### src/rtl/uart_pkg.sv
// Shared UART definitions: FSM states, width defaults and the parity helper.
// Latency: none (types, constants and a pure function).
// Backpressure: not applicable.
package uart_pkg;

    localparam int DATA_BITS_DEF = 8;
    localparam int CPB_W_DEF     = 10;
    // Widest data field the parity helper accepts; callers zero-extend.
    localparam int MAX_DATA_BITS = 16;

    typedef enum logic [2:0] {
        IDLE,
        START,
        DATA,
        PARITY,
        STOP
    } state_t;

    // Parity over the data field; zero padding does not change the XOR.
    function automatic logic calc_parity(input logic [MAX_DATA_BITS-1:0] data,
                                         input logic                     odd);
        return (^data) ^ odd;
    endfunction

endpackage

### src/rtl/uart_baud_timer.sv
// Bit-period timer: counts 0..cpb-1 and pulses bit_done on the terminal count.
// Latency: bit_done is combinational from the count; first pulse cpb cycles after clear drops.
// Backpressure: none; clear holds the count at zero.
module uart_baud_timer import uart_pkg::*; #(
    parameter int CPB_W = CPB_W_DEF
) (
    input  logic             clk,
    input  logic             rst,
    input  logic             clear,
    input  logic [CPB_W-1:0] cpb,
    output logic             bit_done
);

    logic [CPB_W-1:0] cnt_q;
    logic [CPB_W-1:0] cnt_d;

    // Terminal count; suppressed while cleared so an idle owner never advances.
    assign bit_done = !clear && (cnt_q == (cpb - CPB_W'(1)));

    // Next count: wrap to zero on terminal count or clear.
    always_comb begin
        cnt_d = cnt_q + CPB_W'(1);
        if (clear || bit_done) begin
            cnt_d = '0;
        end
    end

    // Count register.
    always_ff @(posedge clk) begin
        if (rst) begin
            cnt_q <= '0;
        end else begin
            cnt_q <= cnt_d;
        end
    end

endmodule

### src/rtl/uart_tx.sv
// UART transmitter: start, DATA_BITS LSB first, optional parity, stop bits; idle-high line.
// Latency: start bit appears the cycle after acceptance; frame lasts cpb*(1+DATA_BITS+PARITY_EN+STOP_BITS).
// Backpressure: tx_ready low while a frame is in flight or clk_per_bit is zero; producer holds tx_valid.
module uart_tx import uart_pkg::*; #(
    parameter int DATA_BITS  = DATA_BITS_DEF,
    parameter int CPB_W      = CPB_W_DEF,
    parameter int PARITY_EN  = 0,
    parameter int PARITY_ODD = 0,
    parameter int STOP_BITS  = 1
) (
    input  logic                 clk,
    input  logic                 rst,
    input  logic [CPB_W-1:0]     clk_per_bit,
    input  logic [DATA_BITS-1:0] tx_data,
    input  logic                 tx_valid,
    output logic                 tx_ready,
    output logic                 tx,
    output logic                 busy
);

    localparam int IDX_W = (DATA_BITS > 2) ? $clog2(DATA_BITS) : 1;
    localparam logic [IDX_W-1:0] LAST_DATA = IDX_W'(DATA_BITS - 1);
    localparam logic [IDX_W-1:0] LAST_STOP = IDX_W'(STOP_BITS - 1);

    state_t                 state_q, state_d;
    logic [IDX_W-1:0]       bit_idx_q, bit_idx_d;
    logic [DATA_BITS-1:0]   data_q, data_d;
    logic [CPB_W-1:0]       cpb_q, cpb_d;
    logic                   parity_q, parity_d;
    logic                   tx_q, tx_d;
    logic                   busy_q, busy_d;
    logic                   bit_done;
    logic                   accept;
    logic [MAX_DATA_BITS-1:0] par_in;

    // A zero bit period disables the block entirely.
    assign tx_ready = (state_q == IDLE) && (clk_per_bit != '0) && !rst;
    assign accept   = tx_valid && tx_ready;
    assign tx       = tx_q;
    assign busy     = busy_q;

    // Timer is held at zero while idle so the start bit gets a full period.
    uart_baud_timer #(
        .CPB_W(CPB_W)
    ) u_timer (
        .clk      (clk),
        .rst      (rst),
        .clear    (state_q == IDLE),
        .cpb      (cpb_q),
        .bit_done (bit_done)
    );

    // Next-state, shift register and registered line value for the coming cycle.
    always_comb begin
        state_d   = state_q;
        bit_idx_d = bit_idx_q;
        data_d    = data_q;
        cpb_d     = cpb_q;
        parity_d  = parity_q;
        tx_d      = 1'b1;
        busy_d    = 1'b0;
        par_in    = '0;
        par_in[DATA_BITS-1:0] = tx_data;

        case (state_q)
            IDLE: begin
                if (accept) begin
                    state_d   = START;
                    data_d    = tx_data;
                    cpb_d     = clk_per_bit;
                    bit_idx_d = '0;
                    parity_d  = calc_parity(par_in, 1'(PARITY_ODD));
                end
            end
            START: begin
                if (bit_done) begin
                    state_d   = DATA;
                    bit_idx_d = '0;
                end
            end
            DATA: begin
                if (bit_done) begin
                    if (bit_idx_q == LAST_DATA) begin
                        state_d   = (PARITY_EN != 0) ? PARITY : STOP;
                        bit_idx_d = '0;
                    end else begin
                        bit_idx_d = bit_idx_q + IDX_W'(1);
                        data_d    = data_q >> 1;
                    end
                end
            end
            PARITY: begin
                if (bit_done) begin
                    state_d   = STOP;
                    bit_idx_d = '0;
                end
            end
            STOP: begin
                if (bit_done) begin
                    if (bit_idx_q == LAST_STOP) begin
                        state_d   = IDLE;
                        bit_idx_d = '0;
                    end else begin
                        bit_idx_d = bit_idx_q + IDX_W'(1);
                    end
                end
            end
            default: begin
                state_d = IDLE;
            end
        endcase

        // Line value follows the state being entered so tx is glitch-free and registered.
        case (state_d)
            START:   tx_d = 1'b0;
            DATA:    tx_d = data_d[0];
            PARITY:  tx_d = parity_d;
            default: tx_d = 1'b1;
        endcase
        busy_d = (state_d != IDLE);
    end

    // State and datapath registers; reset abandons any partial frame.
    always_ff @(posedge clk) begin
        if (rst) begin
            state_q   <= IDLE;
            bit_idx_q <= '0;
            data_q    <= '0;
            cpb_q     <= '0;
            parity_q  <= 1'b0;
            tx_q      <= 1'b1;
            busy_q    <= 1'b0;
        end else begin
            state_q   <= state_d;
            bit_idx_q <= bit_idx_d;
            data_q    <= data_d;
            cpb_q     <= cpb_d;
            parity_q  <= parity_d;
            tx_q      <= tx_d;
            busy_q    <= busy_d;
        end
    end

endmodule
### config.mk
export PLATFORM = ihp-sg13g2
export DESIGN_NAME = uart_tx
export DESIGN_NICKNAME = d
export VERILOG_FILES = /design/src/rtl/uart_pkg.sv /design/src/rtl/uart_baud_timer.sv /design/src/rtl/uart_tx.sv
export SDC_FILE = /design/constraint.sdc
export NUM_CORES = 1
export LEC_CHECK = 0
export ABC_CLOCK_PERIOD_IN_PS = 1700
export BUFFER_PORTS_ARGS = -buffer_cell sg13g2_buf_2
export CORE_MARGIN = 22
export CORE_UTILIZATION = 45
export CTS_CLUSTER_SIZE = 5
export DETAILED_ROUTE_END_ITERATION = 16
export PLACE_DENSITY = 0.66
export SYNTH_ARGS = -nofsm -noshare
export SYNTH_HDL_FRONTEND = slang
export SYNTH_SLANG_ARGS = --single-unit
### constraint.sdc
create_clock -name clk -period 1.7 [get_ports clk]
set_input_delay 0.17 -clock clk [delete_from_list [all_inputs] [get_ports clk]]
set_output_delay 0.17 -clock clk [all_outputs]
set_load 0.01 [all_outputs]
[Word-level counts from Yosys, hierarchy flattened]
Index checks and enable logic that the tools add are counted.
Cells by class
  $add $sub $neg: 3
  equal/unequal tests: 14
  multiplexer cells: 22
  reductions and logical operators: 19
Operators by type and width (number)
  $mux W3: 13
  $mux W8: 3
  $pmux W8 S2: 1
  $reduce_xor A16 Y1: 1
  $pmux W3 S5: 1
  $eq A3 B2 Y1 const B: 4
  $pmux W3 S4: 1
  $add A10 B1 Y10 const B: 1
  $eq A10 B10 Y1: 1
  $reduce_bool A10 Y1: 1
  $sub A10 B1 Y10 const B: 1
  $eq A3 B1 Y1 const B: 2
  $eq A3 B3 Y1 const B: 2
  $logic_not A3 Y1: 2
  $ne A2 B1 Y1 const B: 3
  $reduce_and A5 Y1: 1
  $logic_and A1 B1 Y1: 4
  $ne A2 B2 Y1 const B: 2
  $reduce_and A4 Y1: 1
  $reduce_bool A4 Y1: 1
  $reduce_or A2 Y1: 2
  $add A3 B1 Y3 const B: 1
  $pmux W1 S3: 1
  $reduce_bool A3 Y1: 1
  other kinds (5): 7
Word-level totals
  register bits after elaboration: 37
  output and inout port bits: 3
  word-level logic and storage cells: 67

[Longest topological paths before layout]
Gate-level depths: netlist of the first run.
  depth in word-level cells: 8
  gate-level depth with buffers: 9
  mapped depth without buffers: 7

[By module]
From an unflattened synthesis of the first run, not the netlist that was laid out.
Unflattened totals
  cell total of the unflattened synthesis: 256
  area total of the unflattened synthesis: 4092.8 um2
By module, submodules not included
  uart_tx: times used 1, cells an instance 160, area each 2596.1 um2, seq. area each 1322.7 um2
  uart_baud_timer: times used 1, cells an instance 96, area each 1496.8 um2, seq. area each 489.9 um2

[Least setup slack after synthesis of the first run]
No wires, ideal clock.
  path kind: register to register
  start point: register cpb_q[1]
  end point: register bit_idx_q[2]
  arrival time: 1313 ps
  setup slack: 268 ps
  cell stages (with the launch flop): 8
  period minus slack after synthesis: 1432 ps
  cells stage by stage: dfrbpq_1 or4_1 nor4_2 nor3_2 or4_2 nor4_2 o21ai_1 a21o_1
Between the ends
  cells in the longest elaborated chain, start to end: 5
RTL lines
  from (decl): RTL line uart_tx.sv:28  | logic [CPB_W-1:0] cpb_q, cpb_d;
  from (signal assigned): RTL line uart_tx.sv:137  | cpb_q <= cpb_d;
  $sub A10 B1 Y10 (*): RTL line uart_baud_timer.sv:18  | assign bit_done = !clear && (cnt_q == (cpb - CPB_W'(1)));
  $eq A10 B10 Y1 (*): RTL line uart_baud_timer.sv:18
  $logic_and A1 B1 Y1 (*): RTL line uart_baud_timer.sv:18
  $ne A2 B1 Y1 (no source line)
  $reduce_and A5 Y1 (no source line) (*)
  to (signal assigned): RTL line uart_tx.sv:135  | bit_idx_q <= bit_idx_d;
  to (decl): RTL line uart_tx.sv:26  | logic [IDX_W-1:0] bit_idx_q, bit_idx_d;
Every way passes the cells marked *; elsewhere a longest branch is shown, timed or not.
A chain may end at the register's enable or synchronous reset.

[Final worst setup path of the first run]
  start point: register cpb_q[0]
  end point: register u_timer.cnt_q[1]
Between the ends
  cells in the longest elaborated chain, start to end: 5
RTL lines
  $sub A10 B1 Y10: RTL line uart_baud_timer.sv:18
  $eq A10 B10 Y1: RTL line uart_baud_timer.sv:18
  $logic_and A1 B1 Y1: RTL line uart_baud_timer.sv:18
  $logic_or A1 B1 Y1: RTL line uart_baud_timer.sv:23  | if (clear || bit_done) begin
  $reduce_or A2 Y1 (no source line)
  to (signal assigned): RTL line uart_baud_timer.sv:33  | cnt_q <= cnt_d;
  to (decl): RTL line uart_baud_timer.sv:14  | logic [CPB_W-1:0] cnt_q;
Every way passes these cells.

==> impl_metrics.json, run 1 <==
{
  "synth_area_per_cell_um2": 15.47,
  "path_clk_slew_ps": 40,
  "synth_common_cells": "dfrbpq_1, nor2_1, nand2_1, o21ai_1",
  "critPathCaptureType": "flip-flop",
  "yosys_warnings": 1,
  "port_buffers": 23,
  "grt_busiest_layer": "Metal2",
  "grt_pass1_vias": 1961,
  "wirelength_mm": 6.849,
  "nNetsFinal": 360,
  "use_metal2_pct": 12.51,
  "rr_worst_depth": 8,
  "antenna_left": 0,
  "clock-sinks": 37,
  "path_cells": "or4_1, nor4_2, nor3_2, or4_2, nor2_1, or3_2, buf_1, a21oi_1",
  "crit_end": "u_timer.cnt_q[1]",
  "internal_power_uw": 1509,
  "fmax_mhz": 637.3,
  "worst_slew_pin_slew_ps": 257.8,
  "viasPerCell": 5.676,
  "ys_ff_latch": 37,
  "synth_seq_area_share_pct": 44.20,
  "grt_max_degree": 9,
  "hp-class": "in2reg",
  "netSwitchingFraction_pct": 17.79,
  "grt_usage_pct": 5.254,
  "synth_ff_type": "dfrbpq_1",
  "slew_violations": 0,
  "pwr-share-comb_pct": 10.9,
  "layout-drive-gt1-share_pct": 12.65,
  "root_buffer": "buf_4",
  "core-area_um2": 8981,
  "seq_area_um2": 1813,
  "postSynthCellCount": 265,
  "n_tap_cell": 0,
  "crit_type": "reg2reg",
  "fin_setup_tns_ps": 0,
  "gp_congestion": 0.5143,
  "cap_viol_max_count": 0,
  "die_w_um": 139.5,
  "r2r_setup_slack_ps": 130,
  "clockPowerShare_pct": 21.4,
  "n_antenna_cell": 0,
  "ios": 24,
  "path_delay_family": "simple AND/OR/NAND/NOR gates",
  "drv_fanout": 0,
  "die_h_um": 139.5,
  "switching_power_uw": 326.6,
  "powerDensity_nw_per_um2": 388.0,
  "dr.pass1.iters": 4,
  "synthMostInstantiatedCell": "dfrbpq_1",
  "pwr-share-seq_pct": 67.7,
  "cp_num_buf_inv": 1,
  "cp.arrival_ps": 1680,
  "worstPathRequired_ps": 1810,
  "min_from": "clk_per_bit[8]",
  "relSlewSlack_pct": 89.72,
  "rsz0062_at_grt": "no",
  "drcViolationCount": 0,
  "use_metal3_pct": 8.916,
  "synth_area_leaders": "dfrbpq_1, nor2_1, xnor2_1",
  "grt_use_metal4_pct": 0,
  "hold_viol": 0,
  "cpPeakStageDelay_ps": 290,
  "antenna_found_initial": 0,
  "path_max_fanout": 6,
  "num_rows": 25,
  "synth_cell_types": 34,
  "hold_buffers": 0,
  "dieArea_um2": 19450,
  "fin_crit_ps": 1569,
  "hpwlAfterDp_mm": 5.469,
  "grt_overflow": 0,
  "reg2reg_from": "cpb_q[0]",
  "fin_skew_ps": 6.897,
  "worstSetupPathDepth": 8,
  "cts_max_path_buffers": 2,
  "initial_core_util_pct": 45.66,
  "n_fill_cell": 557,
  "yosys.area.top_type_share_pct": 44.20,
  "leakage_uw": 0.2745,
  "setup_viol": 0,
  "cts_tree": "done",
  "route.vias.total": 1930,
  "slowest_stage": "or4_2",
  "peakVddDrop_v": 0.002136,
  "synth.largest_area_cell": "dfrbpq_1",
  "multi_input_area_um2": 2121,
  "timing.rr.end": "u_timer.cnt_q[1]",
  "wl_per_cell_um": 20.14,
  "status": "completed",
  "cts_max_level": 3,
  "grt_pass1_wl_mm": 11.30,
  "drtIter0Drc": 134,
  "start_kind": "flip-flop",
  "startpoint": "cpb_q[0]",
  "numCtsBuffers": 9,
  "clk_latency_ps": 230,
  "areaGrowthSynthToFinish_pct": 15.35,
  "hold_slack_ps": 102.9,
  "period_share_pct": 92.30,
  "netlist_area_um2": 4101
}
[repair_timing]
item | 4_1_cts | 5_1_grt
endpoints found under the setup margin | 0 | 4
resized for setup | 0 | 2
setup buffers | 0 | 2
[cell families (layout without fill, tap and decap cells)]
logic type,count (synthesis),count (layout),synth area share (%)
AO/OA/AOI/OAI,45,45,11.68
XOR/XNOR,22,22,7.788
buffers and inverters,22,61,4.115
multiplexers,4,4,1.814
other,1,37,0.1770
AND/OR/NAND/NOR,134,134,30.22
flip-flops,37,37,44.20
[metrics by stage]
stage	utilization (%)	cell area, um^2	cells	total power [uW]	worst slack [ps]
final	52.67	4730	340	1836	130.9
after global placement	50.77	4560	326	1447	117.3
after global routing	52.67	4730	340	1914	7.467
after CTS	52.40	4707	338	1853	35.16
after detailed placement	50.77	4560	326	1452	57.72
after floorplan	-	4362	301	1394	267.8
[tightest hold or removal path: stages]
cell     delay (ps)
buf_2            60
nand2_1          30
o21ai_1          40
[worst min path at each step]
stage	to	cells after the start
6_report	cpb_q[8]	3
5_1_grt	cpb_q[7]	3
4_1_cts	cpb_q[8]	3
3_5_place_dp	data_q[7]	2
3_3_place_gp	data_q[7]	2
2_1_floorplan	cpb_q[2]	2
[layout make-up]
type / instances / share of cell area, %
Clock buffer: 9 / 2.762
Clock inverter: 3 / 0.3452
Inverter: 10 / 1.151
Multi-Input combinational cell: 205 / 44.84
Sequential cell: 37 / 38.32
Tie cell: 37 / 5.677
Timing Repair Buffer: 39 / 6.904
[per-layer routing]
metal | wire, um | part of all wire, %
Metal5 | 0 | 0
Metal4 | 193 | 2.8
Metal3 | 3336 | 49
Metal2 | 3319 | 48
[registers in the layout, indices dropped and copies added, names as in the netlist]
name	flops
state_q	3
parity_q	1
tx	1
data_q	8
u_timer.cnt_q	10
bit_idx_q	3
busy	1
cpb_q	10
[power by group through the flow]
| stage | logic [uW] | registers [uW] | clock network, uW |
|---|---|---|---|
| after global routing | 221 | 1240 | 448 |
| after CTS | 198 | 1240 | 414 |
| final | 201 | 1240 | 393 |
| after floorplan | 145 | 1250 | 0 |
| after detailed placement | 197 | 1260 | 0 |
| after global placement | 193 | 1250 | 0 |
[layout by cell type (no fill, tap or decap), types with 5 or more instances in the layout]
cell,Yosys,final
dfrbpq_1,37,37
tiehi,1,37
nor2_1,35,35
nand2_1,26,26
buf_2,2,24
o21ai_1,15,15
buf_1,8,15
a21oi_1,14,14
xnor2_1,14,14
nand2b_1,13,13
inv_1,10,13
nor4_1,10,10
nor2b_1,9,9
a221oi_1,9,9
buf_4,1,9
xor2_1,8,8
nor3_1,9,8
and2_1,7,7
a21o_1,5,5
Power figures use the tool's default switching activity.
==> run 2, diff against run 1 <==
--- a/config.mk
+++ b/config.mk
@@ -6,12 +6,12 @@
 export NUM_CORES = 1
 export LEC_CHECK = 0
 export ABC_CLOCK_PERIOD_IN_PS = 1700
-export BUFFER_PORTS_ARGS = -buffer_cell sg13g2_buf_2
 export CORE_MARGIN = 22
 export CORE_UTILIZATION = 45
 export CTS_CLUSTER_SIZE = 5
 export DETAILED_ROUTE_END_ITERATION = 16
-export PLACE_DENSITY = 0.66
+export DONT_BUFFER_PORTS = 1
+export PLACE_DENSITY = 0.63
 export SYNTH_ARGS = -nofsm -noshare
 export SYNTH_HDL_FRONTEND = slang
 export SYNTH_SLANG_ARGS = --single-unit
==> run 2 against run 1 <==
  * The flow now finishes with violations (fanout limit)
  * Fmax decreased by 1.9%
  * Clock power increased by 3%
  * Critical path depth decreased by 1
  * Setup slack got worse by 30 ps
  * Die area unchanged
  * Core utilization decreased by 2.4 points
  * Critical endpoint is now bit_idx_q[1]
==> impl_metrics.json, run 2 (same netlist as run 1, synthesis figures left out) <==
{
  "status": "finished, violations left",
  "violations": "fanout limit",
  "route.vias.total": 1857,
  "path_max_fanout": 6,
  "fin_setup_tns_ps": 0,
  "dpl_cell_area_um2": 4329,
  "areaGrowthSynthToFinish_pct": 10.09,
  "leakage_uw": 0.2922,
  "total_power_uw": 1822,
  "reg2reg_from": "cpb_q[1]",
  "startpoint": "cpb_q[1]",
  "final_cell_area_um2": 4514,
  "min_from": "rst",
  "cts_max_path_buffers": 2,
  "n_antenna_cell": 0,
  "worstPathRequired_ps": 1820,
  "drcViolationCount": 0,
  "cts_max_level": 3,
  "core-area_um2": 8981,
  "powerDensity_nw_per_um2": 403.7,
  "dr.pass1.iters": 4,
  "initial_core_util_pct": 45.66,
  "dr_wl_metal3_mm": 3.503,
  "grt_pass1_wl_mm": 10.96,
  "cts_tree": "done",
  "num_rows": 25,
  "worst_slew_pin_slew_ps": 311.1,
  "path_clk_slew_ps": 40,
  "die_w_um": 139.5,
  "numCtsBuffers": 9,
  "reg_top3": "cpb_q: 10 flops, u_timer.cnt_q: 10 flops, data_q: 8 flops",
  "relSlewSlack_pct": 87.59,
  "nNetsFinal": 334,
  "hpwlAfterDp_mm": 5.197,
  "rr_worst_depth": 7,
  "setup_viol": 0,
  "gp_congestion": 0.5153,
  "drtIter0Drc": 97,
  "fmax_mhz": 625.3,
  "layout-drive-gt1-share_pct": 6.369,
  "slew_violations": 0,
  "fin_skew_ps": 7.521,
  "rsz0062_at_grt": "no",
  "post_cts.repair.setup_buffers": 0,
  "ios": 24,
  "dieArea_um2": 19450,
  "grt_pass1_vias": 1835,
  "worstHoldPathCells": 1,
  "viasPerCell": 5.914,
  "root_buffer": "buf_4",
  "clk_latency_ps": 230,
  "r2r_setup_slack_ps": 100,
  "cp.arrival_ps": 1720,
  "drv_fanout": 1,
  "stdcell_count": 314,
  "peakVddDrop_v": 0.003047,
  "grt_max_degree": 28,
  "fin_crit_ps": 1599,
  "cap_viol_max_count": 0,
  "hold_viol": 0,
  "final_cell_mix": "dfrbpq_1, tiehi, nor2_1",
  "whs_endpoint": "busy",
  "grt_overflow": 0,
  "clock-sinks": 37,
  "crit_type": "reg2reg",
  "wirelength_mm": 6.859,
  "n_tap_cell": 0,
  "critPathCaptureType": "flip-flop",
  "metal2_length_mm": 3.212,
  "port_buffers": 0,
  "hp-class": "in2reg",
  "metal4WireLength_um": 143,
  "grt_usage_pct": 5.114,
  "timing.rr.end": "bit_idx_q[1]",
  "antenna_found_initial": 0,
  "dp_cells": 300,
  "antenna_left": 0,
  "start_kind": "flip-flop",
  "period_share_pct": 94.08,
  "wl_per_cell_um": 21.84,
  "n_fill_cell": 535,
  "die_h_um": 139.5
}
==> run 2: cell count changes in the layout (fill, tap and decap cells not counted) <==
cell and delta:
buf_1 -6, buf_2 -22, dlygate4sd3_1 +2, nor2_1 -1, nor2_2 +1, nor3_1 +1
nor3_2 -1, or3_1 +1, or3_2 -1
==> run 2: layout make-up <==
cell class / instances / area, um^2 / area share, %
Inverter: 10 / 54.43 / 1.206
Sequential cell: 37 / 1813 / 40.15
Clock inverter: 3 / 16.33 / 0.3617
Clock buffer: 9 / 130.6 / 2.894
Tie cell: 37 / 268.5 / 5.949
Multi-Input combinational cell: 205 / 2116 / 46.86
Timing Repair Buffer: 13 / 116.1 / 2.572
==> run 2: worst max-delay path by stage <==
stage | endpoint | slack, ps | cells past startpoint
6_report | bit_idx_q[1] | 100 | 7
5_1_grt | u_timer.cnt_q[6] | 10 | 8
4_1_cts | data_q[1] | 100 | 8
3_5_place_dp | u_timer.cnt_q[3] | 120 | 8
3_3_place_gp | u_timer.cnt_q[7] | 130 | 8
2_1_floorplan | bit_idx_q[2] | 270 | 7
==> run 2: worst max-delay path: stages, from the launching register on <==
cell	delay (ps)
dfrbpq_1	230
or4_1	260
nor4_2	170
nor3_2	60
or4_2	310
nor4_2	240
o21ai_1	100
a21o_1	120
==> run 2: stage by stage <==
step / hold slack (ps) / util [%] / worst slack [ps]
after floorplan: 265.6 / - / 267.8
after global placement: 245.1 / 48.20 / 125.2
after detailed placement: 248.1 / 48.20 / 115.5
after CTS: 2.152 / 50.02 / 99.73
after global routing: 5.008 / 50.26 / 10.08
final: 25.52 / 50.26 / 100.7
==> run 2: layer usage <==
metal | global-route usage [%] | vias up | part of all wire (%)
Metal5 | 0 | - | 0
Metal4 | 0 | 0 | 2.1
Metal2 | 12.27 | 828 | 47
Metal3 | 8.607 | 24 | 51
Metal1 | - | 1005 | -
==> run 2: power breakdown <==
| group | internal [uW] | switching, uW |
|---|---|---|
| clock | 199 | 207 |
| sequential | 1220 | 22.1 |
| combinational | 76.7 | 98.5 |
| total | 1490 | 327 |
==> run 2: repair_timing <==
item                       in CTS  in global routing
hold buffers                    1                  1
gates resized for setup         0                  2
hold endpoints to repair        1                 10
setup endpoints to repair       0                 14
==> run 3, diff against run 2 <==
--- a/config.mk
+++ b/config.mk
@@ -11,7 +11,6 @@
 export CTS_CLUSTER_SIZE = 5
 export DETAILED_ROUTE_END_ITERATION = 16
 export DONT_BUFFER_PORTS = 1
-export PLACE_DENSITY = 0.63
 export SYNTH_ARGS = -nofsm -noshare
 export SYNTH_HDL_FRONTEND = slang
 export SYNTH_SLANG_ARGS = --single-unit
==> run 3 against run 2 <==
  * The flow now finishes without violations
  * Non-clock buffer count stayed put
  * Global-route usage hardly changed
  * Final cell count stayed put
  * Largest cell class unchanged
  * Largest power group unchanged
==> impl_metrics.json, run 3 (same netlist as run 1, synthesis figures left out) <==
{
  "status": "completed",
  "grt_max_degree": 28,
  "route.vias.total": 1888,
  "areaGrowthSynthToFinish_pct": 10.40,
  "path_max_fanout": 8,
  "internal_power_uw": 1497,
  "num_rows": 25,
  "reg_top3": "cpb_q: 10 flops, u_timer.cnt_q: 10 flops, data_q: 8 flops",
  "clockPowerShare_pct": 21.9,
  "n_antenna_cell": 0,
  "multi_input_area_um2": 2114,
  "die_w_um": 139.5,
  "dr.pass1.iters": 4,
  "slew_violations": 0,
  "clock-sinks": 37,
  "numCtsBuffers": 9,
  "hold_slack_ps": 5.022,
  "cp.arrival_ps": 1680,
  "fin_skew_ps": 6.889,
  "grt_usage_pct": 5.072,
  "hpwlAfterDp_mm": 5.403,
  "port_buffers": 0,
  "leakage_uw": 0.2883,
  "dp_cells": 298,
  "viasPerCell": 6.013,
  "cts_max_path_buffers": 2,
  "peakVddDrop_v": 0.004773,
  "dpl_cell_area_um2": 4313,
  "start_kind": "flip-flop",
  "cap_viol_max_count": 0,
  "layout-drive-gt1-share_pct": 6.369,
  "n_fill_cell": 543,
  "cts_tree": "done",
  "antenna_found_initial": 0,
  "pwr-share-seq_pct": 68.6,
  "dieArea_um2": 19450,
  "wl_per_cell_um": 22.44,
  "slowest_stage": "or4_1",
  "path_clk_slew_ps": 40,
  "period_share_pct": 92.41,
  "setup_viol": 0,
  "drcViolationCount": 0,
  "path_cells": "or4_1, nor3_1, mux2_2, and3_1, and2_1, a221oi_1, nor2_1",
  "fin_ws_ps": 129.1,
  "hold_viol": 0,
  "pre_cts_slack_ps": 86.45,
  "worstPathRequired_ps": 1810,
  "die_h_um": 139.5,
  "fin_setup_tns_ps": 0,
  "n_tap_cell": 0,
  "final_cell_mix": "dfrbpq_1, tiehi, nor2_1",
  "powerDensity_nw_per_um2": 400.4,
  "core-area_um2": 8981,
  "pwr-share-comb_pct": 9.5,
  "ios": 24,
  "hp-class": "in2reg",
  "nNetsFinal": 334,
  "root_buffer": "buf_4",
  "switching_power_uw": 315.8,
  "final_cell_area_um2": 4527,
  "antenna_left": 0,
  "wirelength_mm": 7.045,
  "grt_overflow": 0,
  "initial_core_util_pct": 45.66,
  "crit_type": "reg2reg",
  "cpPeakStageDelay_ps": 260,
  "netSwitchingFraction_pct": 17.42,
  "grt_pass1_vias": 1807,
  "fmax_mhz": 636.6,
  "grt_pass1_wl_mm": 10.87,
  "worst_slew_pin_slew_ps": 322.1,
  "critPathCaptureType": "flip-flop",
  "cts_max_level": 3,
  "relSlewSlack_pct": 87.15,
  "clk_latency_ps": 230,
  "drv_fanout": 0,
  "seq_area_um2": 1813,
  "gp_congestion": 0.5226,
  "fin_crit_ps": 1571,
  "stdcell_count": 314,
  "drtIter0Drc": 116
}
## run 3: changes by cell type in the layout (fill, tap and decap cells not counted)
cell | before | now
or3_1 | 1 | 0
or3_2 | 0 | 1
buf_2 | 2 | 1
nor2_1 | 34 | 35
buf_8 | 0 | 1
nor2_2 | 1 | 0
## run 3: power by group through the flow
stage | Clock (uW) | Combinational, uW | Sequential [uW]
after floorplan | 0 | 145 | 1250
after global routing | 441 | 193 | 1250
after global placement | 0 | 160 | 1260
after detailed placement | 0 | 162 | 1260
final | 397 | 173 | 1240
after CTS | 409 | 163 | 1240
## run 3: stage by stage
stage | total power, uW | util, %
final | 1813 | 50.40
after CTS | 1815 | 49.66
after floorplan | 1394 | -
after global routing | 1879 | 50.40
after detailed placement | 1419 | 48.02
after global placement | 1416 | 48.02
## run 3: what timing repair did
action,4_1_cts,5_1_grt
resized for setup,0,1
endpoints found under the hold margin,0,6
setup endpoints to repair,0,12
hold buffers,0,2
setup buffers,0,2
## run 3: path summary, 6_finish.rpt
| kind | slack (ps) | from | cells after the start | endpoint |
|---|---|---|---|---|
| min reg2reg | 320 | data_q[7] | 2 | data_q[7] |
| min | 5 | rst | 1 | data_q[4] |
| max | 130 | cpb_q[1] | 7 | data_q[6] |
| max reg2reg | 130 | cpb_q[1] | 7 | data_q[6] |
## run 3: worst max-delay path, delay by kind of cell (launching register included)
kind | cells | cell delay [ps]
DFF | 1 | 230
and+or+nand+nor | 5 | 820
muxes | 1 | 250
AOI/OAI and AO/OA | 1 | 160
## run 3: layer usage
metal / routed length, um / vias to the layer above / track usage, % / part of all wire (%)
Metal1: - / 1009 / - / -
Metal2: 3364 / 837 / 12.34 / 48
Metal3: 3436 / 42 / 8.335 / 49
Metal4: 243 / 0 / 0.09681 / 3.4
Metal5: 0 / - / 0 / 0
## run 3: layout make-up
class	instances	area share [%]
Clock buffer	9	2.886
Clock inverter	3	0.3607
Inverter	10	1.202
Multi-Input combinational cell	205	46.69
Sequential cell	37	40.04
Tie cell	37	5.932
Timing Repair Buffer	13	2.886
